**src/rtl/mc_control_fsm_pkg.sv**
```systemverilog
// Shared encodings for the multicycle control unit: opcodes, funcs, ALU codes,
// FSM states and the instruction classifier used by the decode logic.
package mc_control_fsm_pkg;

  typedef enum logic [2:0] {
    S_IF   = 3'd0,
    S_ID   = 3'd1,
    S_EX   = 3'd2,
    S_MEM  = 3'd3,
    S_WB   = 3'd4,
    S_HALT = 3'd5
  } state_e;

  localparam logic [3:0] OP_BNE = 4'd0;
  localparam logic [3:0] OP_BEQ = 4'd1;
  localparam logic [3:0] OP_BGZ = 4'd2;
  localparam logic [3:0] OP_BLZ = 4'd3;
  localparam logic [3:0] OP_ADI = 4'd4;
  localparam logic [3:0] OP_ORI = 4'd5;
  localparam logic [3:0] OP_LHI = 4'd6;
  localparam logic [3:0] OP_LWD = 4'd7;
  localparam logic [3:0] OP_SWD = 4'd8;
  localparam logic [3:0] OP_JMP = 4'd9;
  localparam logic [3:0] OP_JAL = 4'd10;
  localparam logic [3:0] OP_ALU = 4'd15;

  localparam logic [5:0] FN_ADD = 6'd0;
  localparam logic [5:0] FN_SUB = 6'd1;
  localparam logic [5:0] FN_AND = 6'd2;
  localparam logic [5:0] FN_ORR = 6'd3;
  localparam logic [5:0] FN_NOT = 6'd4;
  localparam logic [5:0] FN_TCP = 6'd5;
  localparam logic [5:0] FN_SHL = 6'd6;
  localparam logic [5:0] FN_SHR = 6'd7;
  localparam logic [5:0] FN_JPR = 6'd25;
  localparam logic [5:0] FN_JRL = 6'd26;
  localparam logic [5:0] FN_WWD = 6'd28;
  localparam logic [5:0] FN_HLT = 6'd29;

  // ALU codes 0..7 deliberately equal the R-type func values
  localparam logic [3:0] FUNC_ADD = 4'd0;
  localparam logic [3:0] FUNC_SUB = 4'd1;
  localparam logic [3:0] FUNC_AND = 4'd2;
  localparam logic [3:0] FUNC_ORR = 4'd3;
  localparam logic [3:0] FUNC_NOT = 4'd4;
  localparam logic [3:0] FUNC_TCP = 4'd5;
  localparam logic [3:0] FUNC_SHL = 4'd6;
  localparam logic [3:0] FUNC_SHR = 4'd7;
  localparam logic [3:0] FUNC_LHI = 4'd8;
  localparam logic [3:0] FUNC_BNE = 4'd9;
  localparam logic [3:0] FUNC_BEQ = 4'd10;
  localparam logic [3:0] FUNC_BGZ = 4'd11;
  localparam logic [3:0] FUNC_BLZ = 4'd12;

  typedef enum logic [3:0] {
    C_RTYPE, C_ADI, C_ORI, C_LHI, C_LWD, C_SWD, C_BRANCH,
    C_JMP, C_JAL, C_JPR, C_JRL, C_WWD, C_HLT, C_UNDEF
  } inst_e;

  function automatic inst_e classify(input logic [3:0] opc, input logic [5:0] fn);
    inst_e c;
    c = C_UNDEF;
    case (opc)
      OP_BNE, OP_BEQ, OP_BGZ, OP_BLZ: c = C_BRANCH;
      OP_ADI: c = C_ADI;
      OP_ORI: c = C_ORI;
      OP_LHI: c = C_LHI;
      OP_LWD: c = C_LWD;
      OP_SWD: c = C_SWD;
      OP_JMP: c = C_JMP;
      OP_JAL: c = C_JAL;
      OP_ALU: begin
        case (fn)
          FN_ADD, FN_SUB, FN_AND, FN_ORR,
          FN_NOT, FN_TCP, FN_SHL, FN_SHR: c = C_RTYPE;
          FN_JPR: c = C_JPR;
          FN_JRL: c = C_JRL;
          FN_WWD: c = C_WWD;
          FN_HLT: c = C_HLT;
          default: c = C_UNDEF;
        endcase
      end
      default: c = C_UNDEF;
    endcase
    return c;
  endfunction

  function automatic logic [3:0] branch_alu(input logic [3:0] opc);
    logic [3:0] code;
    case (opc)
      OP_BNE:  code = FUNC_BNE;
      OP_BEQ:  code = FUNC_BEQ;
      OP_BGZ:  code = FUNC_BGZ;
      default: code = FUNC_BLZ;
    endcase
    return code;
  endfunction

endpackage

```
**src/rtl/mem_wait_ctr.sv**
```systemverilog
// Memory completion generator: mem_ready handshake when MEM_LAT=0, otherwise a
// fixed MEM_LAT-cycle wait per memory state.
module mem_wait_ctr #(
  parameter int MEM_LAT = 0
) (
  input  logic clk,
  input  logic rst_n,
  input  logic in_mem,
  input  logic mem_ready,
  output logic done
);

  generate
    if (MEM_LAT == 0) begin : g_handshake
      logic unused_ok;
      assign unused_ok = ^{clk, rst_n, in_mem};
      assign done      = mem_ready;
    end else begin : g_fixed
      localparam int CW = (MEM_LAT > 2) ? $clog2(MEM_LAT) : 1;
      logic [CW-1:0] cnt_q, cnt_d;
      logic          unused_ok;

      assign unused_ok = mem_ready;
      assign done      = (cnt_q == CW'(MEM_LAT - 1));

      // Counter is zero whenever a memory state is entered, since leaving one
      // (done) or being outside one both clear it.
      always_comb begin
        cnt_d = '0;
        if (in_mem && !done) cnt_d = cnt_q + CW'(1);
      end

      always_ff @(posedge clk or negedge rst_n) begin
        if (!rst_n) cnt_q <= '0;
        else        cnt_q <= cnt_d;
      end
    end
  endgenerate

endmodule

```
**src/rtl/mc_control_fsm.sv**
```systemverilog
// Multicycle control unit for the 16-bit TSC CPU (IF/ID/EX/MEM/WB/HALT).
// Optional retired-instruction counter enabled by macro CTRL_INST_COUNT_EN.
module mc_control_fsm
  import mc_control_fsm_pkg::*;
#(
  parameter int ALUOP_W = 4,
  parameter int CNT_W   = 16,
  parameter int MEM_LAT = 0
) (
  input  logic               clk,
  input  logic               reset_n,
  input  logic [3:0]         opcode,
  input  logic [5:0]         func,
  input  logic               mem_ready,
  output logic               pc_write,
  output logic               pc_write_cond,
  output logic [1:0]         pc_source,
  output logic               i_or_d,
  output logic               mem_read,
  output logic               mem_write,
  output logic               ir_write,
  output logic               reg_write,
  output logic [1:0]         reg_dst,
  output logic [1:0]         wb_sel,
  output logic               alu_src_a,
  output logic [1:0]         alu_src_b,
  output logic [ALUOP_W-1:0] alu_op,
  output logic               out_port_en,
  output logic               is_halted,
  output logic [CNT_W-1:0]   num_inst
);

  state_e state_q, state_d;
  inst_e  cls;
  logic   done;

  assign cls = classify(opcode, func);

  mem_wait_ctr #(.MEM_LAT(MEM_LAT)) u_wait (
    .clk       (clk),
    .rst_n     (reset_n),
    .in_mem    ((state_q == S_IF) || (state_q == S_MEM)),
    .mem_ready (mem_ready),
    .done      (done)
  );

  always_comb begin
    state_d       = state_q;
    pc_write      = 1'b0;
    pc_write_cond = 1'b0;
    pc_source     = 2'b00;
    i_or_d        = 1'b0;
    mem_read      = 1'b0;
    mem_write     = 1'b0;
    ir_write      = 1'b0;
    reg_write     = 1'b0;
    reg_dst       = 2'b00;
    wb_sel        = 2'b00;
    alu_src_a     = 1'b0;
    alu_src_b     = 2'b00;
    alu_op        = ALUOP_W'(FUNC_ADD);
    out_port_en   = 1'b0;
    is_halted     = 1'b0;
    case (state_q)
      S_IF: begin
        mem_read  = 1'b1;
        alu_src_b = 2'b01;
        if (done) begin
          ir_write = 1'b1;
          pc_write = 1'b1;
          state_d  = S_ID;
        end
      end
      S_ID: begin
        alu_src_b = 2'b10;
        case (cls)
          C_JMP: begin
            pc_write  = 1'b1;
            pc_source = 2'b10;
            state_d   = S_IF;
          end
          C_JAL: begin
            pc_write  = 1'b1;
            pc_source = 2'b10;
            reg_write = 1'b1;
            reg_dst   = 2'b10;
            wb_sel    = 2'b10;
            state_d   = S_IF;
          end
          C_HLT:   state_d = S_HALT;
          C_UNDEF: state_d = S_IF;
          default: state_d = S_EX;
        endcase
      end
      S_EX: begin
        alu_src_a = 1'b1;
        case (cls)
          C_RTYPE: begin
            alu_op  = ALUOP_W'({1'b0, func[2:0]});
            state_d = S_WB;
          end
          C_ADI: begin
            alu_src_b = 2'b10;
            state_d   = S_WB;
          end
          C_LWD, C_SWD: begin
            alu_src_b = 2'b10;
            state_d   = S_MEM;
          end
          C_ORI: begin
            alu_src_b = 2'b11;
            alu_op    = ALUOP_W'(FUNC_ORR);
            state_d   = S_WB;
          end
          C_LHI: begin
            alu_src_b = 2'b10;
            alu_op    = ALUOP_W'(FUNC_LHI);
            state_d   = S_WB;
          end
          C_BRANCH: begin
            pc_write_cond = 1'b1;
            pc_source     = 2'b01;
            alu_op        = ALUOP_W'(branch_alu(opcode));
            state_d       = S_IF;
          end
          C_JPR: begin
            pc_write  = 1'b1;
            pc_source = 2'b11;
            state_d   = S_IF;
          end
          C_JRL: begin
            pc_write  = 1'b1;
            pc_source = 2'b11;
            reg_write = 1'b1;
            reg_dst   = 2'b10;
            wb_sel    = 2'b10;
            state_d   = S_IF;
          end
          C_WWD: begin
            out_port_en = 1'b1;
            state_d     = S_IF;
          end
          default: state_d = S_IF;
        endcase
      end
      S_MEM: begin
        i_or_d    = 1'b1;
        mem_read  = (cls == C_LWD);
        mem_write = (cls == C_SWD);
        if (done) state_d = (cls == C_LWD) ? S_WB : S_IF;
      end
      S_WB: begin
        reg_write = 1'b1;
        reg_dst   = (cls == C_RTYPE) ? 2'b00 : 2'b01;
        wb_sel    = (cls == C_LWD) ? 2'b01 : 2'b00;
        state_d   = S_IF;
      end
      S_HALT: is_halted = 1'b1;
      default: state_d = S_IF;
    endcase
  end

  always_ff @(posedge clk or negedge reset_n) begin
    if (!reset_n) state_q <= S_IF;
    else          state_q <= state_d;
  end

`ifdef CTRL_INST_COUNT_EN
  logic [CNT_W-1:0] num_inst_q, num_inst_d;

  // A retire is any entry into IF from another state; IF stalls do not count.
  always_comb begin
    num_inst_d = num_inst_q;
    if ((state_d == S_IF) && (state_q != S_IF)) num_inst_d = num_inst_q + CNT_W'(1);
  end

  always_ff @(posedge clk or negedge reset_n) begin
    if (!reset_n) num_inst_q <= '0;
    else          num_inst_q <= num_inst_d;
  end

  assign num_inst = num_inst_q;
`else
  assign num_inst = '0;
`endif

endmodule

```
**config.mk**
```make
export PLATFORM = asap7
export DESIGN_NAME = mc_control_fsm
export DESIGN_NICKNAME = d
export VERILOG_FILES = /design/src/rtl/mc_control_fsm_pkg.sv /design/src/rtl/mem_wait_ctr.sv /design/src/rtl/mc_control_fsm.sv
export SDC_FILE = /design/constraint.sdc
export NUM_CORES = 1
export LEC_CHECK = 0
export ABC_CLOCK_PERIOD_IN_PS = 264
export BUFFER_PORTS_ARGS = -buffer_cell BUFx4_ASAP7_75t_R
export CAP_MARGIN = 20
export CORE_UTILIZATION = 34
export CORNER = TC
export DETAILED_ROUTE_END_ITERATION = 8
export GPL_TIMING_DRIVEN = 0
export PLACE_DENSITY_LB_ADDON = 0.3
export SYNTH_ARGS = -nofsm -noshare
export SYNTH_HDL_FRONTEND = slang
export SYNTH_SLANG_ARGS = --single-unit
```
**constraint.sdc**
```tcl
# times in ps, capacitances in fF
create_clock -name clk -period 264 [get_ports clk]
set_clock_uncertainty 15 [all_clocks]
set_input_delay 26.4 -clock clk [delete_from_list [all_inputs] [get_ports clk]]
set_output_delay 26.4 -clock clk [all_outputs]
set_load 5 [all_outputs]
```
Word level (Yosys, flattened, before mapping)
Memory sizes are Yosys's and may differ from the RTL's. Cells that the tools add are included.

Flip-flop bits (word level): 3. Memory bits (read-only): 128. Word-level logic and storage cells: 84. Memories: 1.

Equal/unequal tests: 31. Mux-type cells: 39. Bitwise logic cells: 1. Reduce and logical (&&, ||, !) cells: 11.

Memories: (name not given) (words 32, width 4, read ports 1, clocked after memory_dff 0, wr ports 0, line mc_control_fsm_pkg.sv:73) `case (fn)`.

Operator list (number): $eq A4 B4 Y1 const B (10); $pmux W4 S9 (1); $eq A4 B3 Y1 const B (8); $pmux W2 S3 (3); $eq A4 B2 Y1 const B (4); $mux W1 (16); $pmux W4 S4 (1); $pmux W3 S5 (1); $pmux W2 S2 (3); $pmux W3 S2 (2); $reduce_or A4 Y1 (3); $mux W3 (3); $pmux W3 S3 (1); $eq A4 B1 Y1 const B (2); $logic_not A4 Y1 (2); $mux W4 (2); $eq A3 B2 Y1 const B (2); $eq A3 B3 Y1 const B (2); $mux W2 (3); $pmux W1 S3 (2); $reduce_or A2 Y1 (3); $ne A2 B2 Y1 const B (2); $eq A3 B1 Y1 const B (1); $logic_not A3 Y1 (1); other kinds (4) (4).

Depth between registers and ports, before layout
Gate-level depths: netlist (run 1).

Depth after elaboration: 7. Mapped depth: 8. Mapped depth without buffers: 6.

By module
Synthesis (run 1) repeated with hierarchy kept, for this count alone.

Cell total of the unflattened synthesis: 134. Area total of the unflattened synthesis: 12.728 sq um.

Modules (own cells, without submodules): mc_control_fsm (times used 1, cells each 133, area an instance 12.655 sq um, seq. area each 1.137 sq um); mem_wait_ctr (times used 1, cells each 1, area an instance 0.073 sq um, seq. area each 0.000 sq um).

Worst setup path before layout (run 1)
Ideal clock, no wire load.

Path type: input port to output port. From: input port opcode[0]. To: output port wb_sel[1]. Data arrival time: 254.3 ps. Setup slack: -31.7 ps. Stages on the path: 8. Buffers on the path: 2. Path through: BUFx3 -> AND4x2 -> AND2x2 -> OA211x2 -> NOR2x2 -> AND5x1 -> OR2x2 -> BUFx2.

Cells in the longest elaborated chain, start to end: 6. Elaborated cells on any way between the ends: 19. Those cells by class: eq/ne (13); mux (4); reduce/logical (2).

Ends and longest elaborated chain: from (decl) (line mc_control_fsm.sv:12) `input logic [3:0] opcode,`; $eq A4 B2 Y1, or another cell as far along (line mc_control_fsm_pkg.sv:63) `case (opc)`; $reduce_or A4 Y1 (line mc_control_fsm_pkg.sv:63); $pmux W4 S9 * (line mc_control_fsm_pkg.sv:63); $eq A4 B4 Y1, on equally long branches (line mc_control_fsm.sv:97, mc_control_fsm.sv:76); $mux W2, on equally long branches (line mc_control_fsm.sv:97, mc_control_fsm.sv:76); $pmux W2 S3 * (line mc_control_fsm.sv:64) `case (state_q)`; to (decl) (line mc_control_fsm.sv:24) `output logic [1:0] wb_sel,`.

Every way passes the cells marked *; elsewhere a longest branch is shown, timed or not.

Worst setup path after layout (run 1)
From: register state_q[1]. To: output port alu_op[0].

Cells in the longest elaborated chain, start to end: 2.

Ends and longest elaborated chain: from (decl) (line mc_control_fsm.sv:33) `state_e state_q, state_d;`; from (signal assigned) (line mc_control_fsm.sv:165) `else state_q <= state_d;`; $eq A3 B2 Y1 (line mc_control_fsm.sv:64); $mux W4 (line mc_control_fsm.sv:64); to (decl) (line mc_control_fsm.sv:27) `output logic [ALUOP_W-1:0] alu_op,`.

No other way between the ends.

==> impl_metrics.tcl, run 1 <==
set metrics [dict create \
    cpLargestDelayFamily "simple AND/OR/NAND/NOR gates" \
    synthXorXnorAreaFrac 0.0521 \
    final_nets 214 \
    post_layout_nonfiller_instances 244 \
    clock_latency_ps 33 \
    min_path_type "in -> async" \
    port_buffers 31 \
    pre_cts_slack_ps -58.5 \
    finalSetupViolations 16 \
    overflow 0 \
    crit_path_max_incr_delay_ps 60 \
    dr.pass1.iters 2 \
    crit_top_cell "AND3x1" \
    largest_reg_flops 3 \
    netlist_area_sq_um 12.6 \
    dr.first_iter.drc_count 18 \
    clock.fmax_mhz 3340 \
    largest_register "state_q" \
    die_x_um 8.09 \
    r2r_slack_ps -1 \
    synthCells 132 \
    worst_path_max_delay_cell "DFFASRHQNx1" \
    n_antenna_cell 0 \
    critPathArrivalTime_ps 258 \
    synth_compound_area_frac 0.233 \
    die-area_sq_um 65.4 \
    synth_comb_area_leader "simple AND/OR/NAND/NOR gates" \
    grt_pass1_wl_um 542 \
    status "finished, violations left" \
    fin_hold_ws_ps 6.33 \
    relSlewSlack 0.855 \
    die_height_um 8.09 \
    vias_per_cell 5.43 \
    yosysSeqAreaShare 0.0903 \
    cts_tree "done" \
    tightest_slew_ps 46.4 \
    cts_made_buffers 3 \
    layout_min_cycle_time_ps 300 \
    crit_path_max_fanout 3 \
    synth-simple-area-share 0.402 \
    timing.final.ws_setup_ps -35.6 \
    ant_nets 0 \
    hold_violations 0 \
    grt_max_degree 11 \
    cts-root-buf "BUFx2" \
    htree_levels 1 \
    cp-start-kind "flop" \
    synth_area_per_cell_sq_um 0.0954 \
    clock-sinks 3 \
    syn_to_final_growth_pct 77.8 \
    rsz0062_at_grt "true" \
    clk_path_buf_depth 2 \
    path_cells "INVx1, AND3x1, AND3x1, AND3x1, AO32x2, BUFx6f" \
    dp.cells 224 \
    p_per_area_nw_per_um2 13500 \
    finalCritPeriodShare 1.13 \
    path_buf_inv 2 \
    dp.final_hpwl_um 264 \
    num_rows 22 \
    violations "negative setup slack" \
    worstSetupPathType "reg -> out" \
    final_max_slew_viol_count 0 \
    ioPinCount 51 \
    gp_congestion 0.497 \
    totalWireLength_um 326 \
    synth.distinct_cells 34 \
    coreArea_sq_um 35.9 \
    wire_per_inst_um 1.34 \
    vdd_ir_drop_max_v 0.00526 \
    initial_utilization 0.351 \
    first_global_vias 1343 \
    crit_required_ps 223 \
    synth_fa_ha_area_frac 0 \
    top_regs "state_q x3" \
    route.detailed.drc 0 \
    endpoint_kind "output port" \
    vias 1325 \
    clk_pin_slew_ps 9 \
    maxCapViolCount 0 \
    drive_above_1_share 0.565 \
    grtUsageTotal 0.0613 \
    yosysWarningCount 1 \
    power_mw 0.303 \
    utilization 0.623 \
    ys_ff_latch 3 \
    p_leak_nw 26.0 \
]
## per-layer routing
layer,vias to the layer above,wire length [um],GRT usage
M2,658,109,0.120
M3,93,165,0.132
M5,0,16,0.0212
M4,25,35,0.0227
M6,0,0,0
M7,-,0,0
M1,549,-,-
## final timing paths
path / cells past startpoint / endpoint / start
hold / removal: 3 / state_q[2] / reset_n
max in group asynchronous: 3 / state_q[0] / reset_n
min in group clk: 2 / state_q[0] / mem_ready
setup reg to reg: 8 / state_q[0] / state_q[0]
hold reg to reg: 3 / state_q[1] / state_q[2]
setup / recovery: 6 / alu_op[0] / state_q[1]
## layout by cell type, fill, tap and decap left out, types with 2 or more instances in the layout
| master | instances |
|---|---|
| AND2x2 | 5 |
| AND2x4 | 2 |
| AND3x1 | 9 |
| AND3x4 | 2 |
| AND4x1 | 4 |
| AND4x2 | 2 |
| AO21x1 | 8 |
| AO21x2 | 3 |
| AO22x1 | 2 |
| AO32x2 | 3 |
| AOI21x1 | 2 |
| BUFx12f | 4 |
| BUFx2 | 23 |
| BUFx3 | 9 |
| BUFx4 | 7 |
| BUFx4f | 4 |
| BUFx6f | 27 |
| DFFASRHQNx1 | 3 |
| INVx1 | 16 |
| INVx2 | 2 |
| NAND2x1 | 4 |
| NOR2x1 | 4 |
| NOR2x2 | 2 |
| OA211x2 | 2 |
| OA21x2 | 2 |
| OAI21x1 | 2 |
| OR2x2 | 2 |
| OR3x1 | 10 |
| TIEHIx1 | 3 |
| TIELOx1 | 16 |
| XNOR2x2 | 2 |
## cell usage after synthesis
cell | n | share of area
NOR2x2 | 1 | 0.012
OR4x1 | 1 | 0.0081
DFFASRHQNx1 | 3 | 0.090
BUFx2 | 18 | 0.10
AOI211x1 | 1 | 0.014
OA22x2 | 1 | 0.012
XNOR2x2 | 2 | 0.025
NOR2x1 | 5 | 0.035
OR3x1 | 11 | 0.076
BUFx4f | 1 | 0.0093
TIEHIx1 | 1 | 0.0035
AND4x1 | 4 | 0.032
AND5x1 | 1 | 0.0093
AO22x1 | 3 | 0.031
XNOR2x1 | 1 | 0.014
AND3x2 | 1 | 0.0081
AOI21x1 | 2 | 0.019
AND4x2 | 2 | 0.019
OAI21x1 | 2 | 0.019
NOR3x1 | 1 | 0.013
BUFx3 | 2 | 0.014
AND2x2 | 7 | 0.049
OR5x1 | 1 | 0.0093
AO32x1 | 3 | 0.028
AND3x1 | 11 | 0.076
OA21x2 | 2 | 0.016
NAND2x1 | 5 | 0.035
BUFx6f | 2 | 0.023
XOR2x2 | 1 | 0.013
INVx1 | 19 | 0.066
OA211x2 | 2 | 0.019
OR2x2 | 3 | 0.021
AO21x1 | 11 | 0.076
TIELOx1 | 1 | 0.0035
## kinds of logic (layout without fill, tap and decap cells)
logic type | after synthesis | after routing
AND/OR/NAND/NOR | 54 | 54
buffers and inverters | 42 | 93
AO/OA/AOI/OAI | 27 | 27
XOR/XNOR | 4 | 4
flip-flops | 3 | 3
other | 2 | 19
## final cells by class
cell class,instances,area (sq um)
Buffer,23,2.46
Clock buffer,4,0.292
Fill cell,208,13.5
Inverter,19,0.889
Multi-Input combinational cell,85,9.62
Sequential cell,3,1.14
Tap cell,44,1.28
Tie cell,19,0.831
Timing Repair Buffer,47,5.88
## power breakdown
group          leakage [nW]  switching [mW]  internal, mW  total, mW
Sequential            0.478         0.00384        0.0194     0.0233
Combinational          25.3           0.122         0.136      0.258
Clock                 0.273         0.00647        0.0151     0.0215
Total                  26.0           0.132         0.171      0.303
## tightest hold or removal path, cell delays in order
cell and delay [ps]:
BUFx2 13, BUFx4 21, BUFx2 20
## repair_timing
item                       4_1_cts  5_1_grt
hold buffers                     2        0
hold endpoints to repair         3        0
resized for setup               59        9
pin swaps                       17        7
setup buffers                   14        1
setup endpoints to repair       16       20
## through the flow
stage	cell area (sq um)	setup TNS [ps]
5_1_grt	22.4	-392
3_5_place_dp	18.6	-459
6_report	22.4	-313
3_3_place_gp	18.6	-452
4_1_cts	22.1	-314
2_1_floorplan	14.1	-15.2
(Power assumes the default switching activity.)
==> run 2, diff against run 1 <==
- ABC_CLOCK_PERIOD_IN_PS: 264 -> 370
- clock period: 264 -> 370 ps (I/O delays scaled with it)
==> impl_metrics.tcl, run 2 (synthesis results as in run 1) <==
set metrics [dict create \
    first_global_vias 1208 \
    htree_levels 1 \
    cts-root-buf "BUFx2" \
    min_path_type "in -> async" \
    cts_made_buffers 3 \
    die_height_um 8.09 \
    layout_min_cycle_time_ps 349 \
    tightest_slew_ps 59.1 \
    final_common_cell "BUFx4" \
    top_regs "state_q x3" \
    final_max_slew_viol_count 0 \
    utilization 0.507 \
    clock.fmax_mhz 2860 \
    grtUsageTotal 0.0576 \
    clock-sinks 3 \
    cp-start-kind "input port" \
    port_buffers 31 \
    dp.cells 224 \
    coreArea_sq_um 35.9 \
    gp_congestion 0.518 \
    wl_m4_um 29 \
    dr.first_iter.drc_count 13 \
    post_layout_nonfiller_instances 230 \
    largest_register "state_q" \
    drt-m2-wl_um 113 \
    endpoint_kind "output port" \
    final_nets 200 \
    cts_resized 0 \
    stdcell_area_sq_um 18.2 \
    route.detailed.drc 0 \
    most-common-layout-cells "BUFx4, BUFx2, INVx1" \
    cts_tree "done" \
    ioPinCount 51 \
    wl_m3_um 139 \
    die_x_um 8.09 \
    finalSetupTns_ps 0 \
    vias 1295 \
    p_leak_nw 17.6 \
    dr.pass1.iters 2 \
    vdd_ir_drop_max_v 0.00192 \
    finalCritPeriodShare 0.944 \
    num_rows 22 \
    relSlewSlack 0.815 \
    p_per_area_nw_per_um2 9600 \
    syn_to_final_growth_pct 44.7 \
    critPathArrivalTime_ps 297 \
    wire_per_inst_um 1.34 \
    dp.final_hpwl_um 262 \
    multi_input_area_sq_um 8.65 \
    ant_nets 0 \
    largest_reg_flops 3 \
    maxCapViolCount 0 \
    grt_pass1_wl_um 507 \
    clk_pin_slew_ps 10 \
    cts_setup_buffers 0 \
    final.fill_count 225 \
    clk_path_buf_depth 2 \
    worstSetupPathType "in -> out" \
    grt_max_degree 11 \
    crit_path_max_fanout 5 \
    die-area_sq_um 65.4 \
    rsz0062_at_grt "false" \
    seqCellArea_sq_um 1.14 \
    pre_cts_slack_ps 20.5 \
    hold_violations 0 \
    clock_latency_ps 34 \
    overflow 0 \
    finalSetupViolations 0 \
    reg2reg_depth 6 \
    n_antenna_cell 0 \
    timing.final.ws_setup_ps 20.8 \
    status "complete, no violations" \
    totalWireLength_um 308 \
    vias_per_cell 5.63 \
    place_area_sq_um 17.8 \
    crit_required_ps 318 \
    initial_utilization 0.351 \
    drive_above_1_share 0.441 \
]
## run 2: final cells by class
class / count / share of cell area
well taps: 44 / 0.0704
clock buffers: 4 / 0.0160
multi-input cells: 85 / 0.474
flip-flops and latches: 3 / 0.0624
tie cells: 19 / 0.0456
inverters: 19 / 0.0456
repair buffers: 33 / 0.182
plain buffers: 23 / 0.104
## run 2: worst paths after layout
kind | start | end | slack [ps]
max in group asynchronous | reset_n | state_q[1] | 309
worst min-delay path | reset_n | state_q[0] | 16
worst min register to register | state_q[2] | state_q[0] | 109
min in group clk | mem_ready | state_q[0] | 23
worst max-delay path | func[2] | wb_sel[1] | 21
worst max register to register | state_q[1] | state_q[0] | 115
## run 2: power by group
group / switching [mW] / leakage [nW] / total, mW / internal [mW]
clock: 0.00474 / 0.273 / 0.0155 / 0.0107
sequential: 0.00558 / 0.478 / 0.0195 / 0.0139
combinational: 0.0738 / 16.9 / 0.140 / 0.0661
## run 2: worst max-delay path, stage by stage
cell and delay (ps):
BUFx4 26, XNOR2x1 21, OR5x1 45, OA211x2 42, NOR2x2 14, AND5x1 43
OR2x2 23, BUFx2 17, BUFx4 27
## run 2: stage by stage
stage	hold WS, ps	power, mW
after detailed placement	20.0	0.159
final	16.2	0.175
after CTS	15.6	0.176
after global routing	14.6	0.182
after global placement	19.9	0.158
after floorplan	0.837	0.122
## run 2: timing repair
| item | in CTS | in global routing |
|---|---|---|
| hold buffers | 2 | 0 |
| endpoints found under the hold margin | 3 | 0 |
| setup endpoints to repair | 0 | 0 |
## run 2: per-layer routing
| layer | share of wire | vias up | track usage |
|---|---|---|---|
| M1 | - | 522 | - |
| M2 | 0.37 | 655 | 0.122 |
| M3 | 0.45 | 89 | 0.110 |
| M4 | 0.094 | 29 | 0.0195 |
| M5 | 0.081 | 0 | 0.0311 |
| M6 | 0 | 0 | 0 |
| M7 | 0 | - | 0 |
==> run 3, diff against run 2 <==
- PLACE_DENSITY: default -> 0.71
- PLACE_DENSITY_LB_ADDON: 0.3 -> default
==> impl_metrics.tcl, run 3 (synthesis results as in run 1) <==
set metrics [dict create \
    num_rows 22 \
    grtUsageTotal 0.0569 \
    port_buffers 31 \
    finalSetupViolations 0 \
    grt_max_degree 11 \
    p_leak_nw 17.6 \
    final_common_cell "BUFx4" \
    status "complete, no violations" \
    coreArea_sq_um 35.9 \
    hold_violations 0 \
    vias_per_cell 5.40 \
    clk_pin_slew_ps 10 \
    final_max_slew_viol_count 0 \
    worstSetupPathType "in -> out" \
    gp_congestion 0.466 \
    most-common-layout-cells "BUFx4, BUFx2, INVx1" \
    largest_reg_flops 3 \
    rsz0062_at_grt "false" \
    vdd_ir_drop_max_v 0.00164 \
    cts-root-buf "BUFx2" \
    dr.pass1.iters 2 \
    wire_per_inst_um 1.32 \
    wl_m3_um 142 \
    layout_min_cycle_time_ps 351 \
    grt_pass1_wl_um 499 \
    drt-m2-wl_um 108 \
    finalSetupTns_ps 0 \
    route.detailed.drc 0 \
    tightest_slew_ps 59.3 \
    die-area_sq_um 65.4 \
    n_antenna_cell 0 \
    dr.first_iter.drc_count 2 \
    dp.final_hpwl_um 271 \
    final_nets 200 \
    die_x_um 8.09 \
    ant_nets 0 \
    cts_resized 0 \
    cts_made_buffers 3 \
    top_regs "state_q x3" \
    htree_levels 1 \
    drive_above_1_share 0.441 \
    crit_required_ps 318 \
    largest_register "state_q" \
    final.fill_count 216 \
    maxCapViolCount 0 \
    finalCritPeriodShare 0.950 \
    p_per_area_nw_per_um2 9620 \
    ioPinCount 51 \
    relSlewSlack 0.815 \
    clk_path_buf_depth 2 \
    clock_latency_ps 34 \
    power_mw 0.175 \
    clock.fmax_mhz 2850 \
    wl_m4_um 28 \
    fin_hold_ws_ps 15.7 \
    r2r_slack_ps 116 \
    initial_utilization 0.351 \
    vias 1241 \
    crit_path_max_fanout 5 \
    cts_tree "done" \
    first_global_vias 1251 \
    endpoint_kind "output port" \
    critPathArrivalTime_ps 299 \
    clock-sinks 3 \
    die_height_um 8.09 \
    overflow 0 \
    min_path_type "in -> async" \
    totalWireLength_um 304 \
    cp-start-kind "input port" \
    syn_to_final_growth_pct 44.7 \
]
[run 3: critical path, cell delays in order]
cell and delay, ps:
BUFx4 26, XNOR2x1 21, OR5x1 46, OA211x2 43
NOR2x2 14, AND5x1 43, OR2x2 23, BUFx2 17
BUFx4 27
[run 3: repair_timing]
item                       CTS  global route
hold endpoints to repair     3             0
setup buffers                0             0
setup endpoints to repair    0             0
hold buffers                 2             0
[run 3: worst paths after layout]
check / start / to / cells past startpoint
max in group asynchronous: reset_n / state_q[2] / 3
worst max register to register: state_q[1] / state_q[0] / 6
min in group clk: mem_ready / state_q[0] / 2
worst max-delay path: func[2] / wb_sel[1] / 9
worst min-delay path: reset_n / state_q[1] / 3
worst min register to register: state_q[2] / state_q[1] / 3
[run 3: area by class of cell]
class | count | area, sq um | area share
flip-flops and latches | 3 | 1.14 | 0.0624
tie cells | 19 | 0.831 | 0.0456
clock buffers | 4 | 0.292 | 0.0160
repair buffers | 33 | 3.31 | 0.182
multi-input cells | 85 | 8.65 | 0.474
plain buffers | 23 | 1.90 | 0.104
well taps | 44 | 1.28 | 0.0704
inverters | 19 | 0.831 | 0.0456
[run 3: metal layers]
metal  vias to the layer above  track usage  part of all wire
M5                           0       0.0317             0.079
M3                          87        0.118              0.47
M2                         600        0.108              0.36
M1                         523            -                 -
M7                           -            0                 0
M4                          31       0.0195             0.092
M6                           0            0                 0
[run 3: per-stage QoR]
| stage | cell area, sq um | cells | setup WS (ps) | utilization |
|---|---|---|---|---|
| 6_report | 18.2 | 230 | 18.6 | 0.507 |
| 3_3_place_gp | 17.8 | 224 | 22.0 | 0.495 |
| 4_1_cts | 18.2 | 230 | 17.7 | 0.507 |
| 5_1_grt | 18.2 | 230 | 11.5 | 0.507 |
| 3_5_place_dp | 17.8 | 224 | 18.4 | 0.495 |
| 2_1_floorplan | 13.3 | 149 | 53.1 | - |
[run 3: report_power, final]
| part | leakage, nW | total [mW] | switching, mW | internal, mW |
|---|---|---|---|---|
| combinational | 16.9 | 0.140 | 0.0743 | 0.0661 |
| clock | 0.273 | 0.0157 | 0.00498 | 0.0108 |
| sequential | 0.478 | 0.0193 | 0.00536 | 0.0139 |
| total | 17.6 | 0.175 | 0.0846 | 0.0907 |
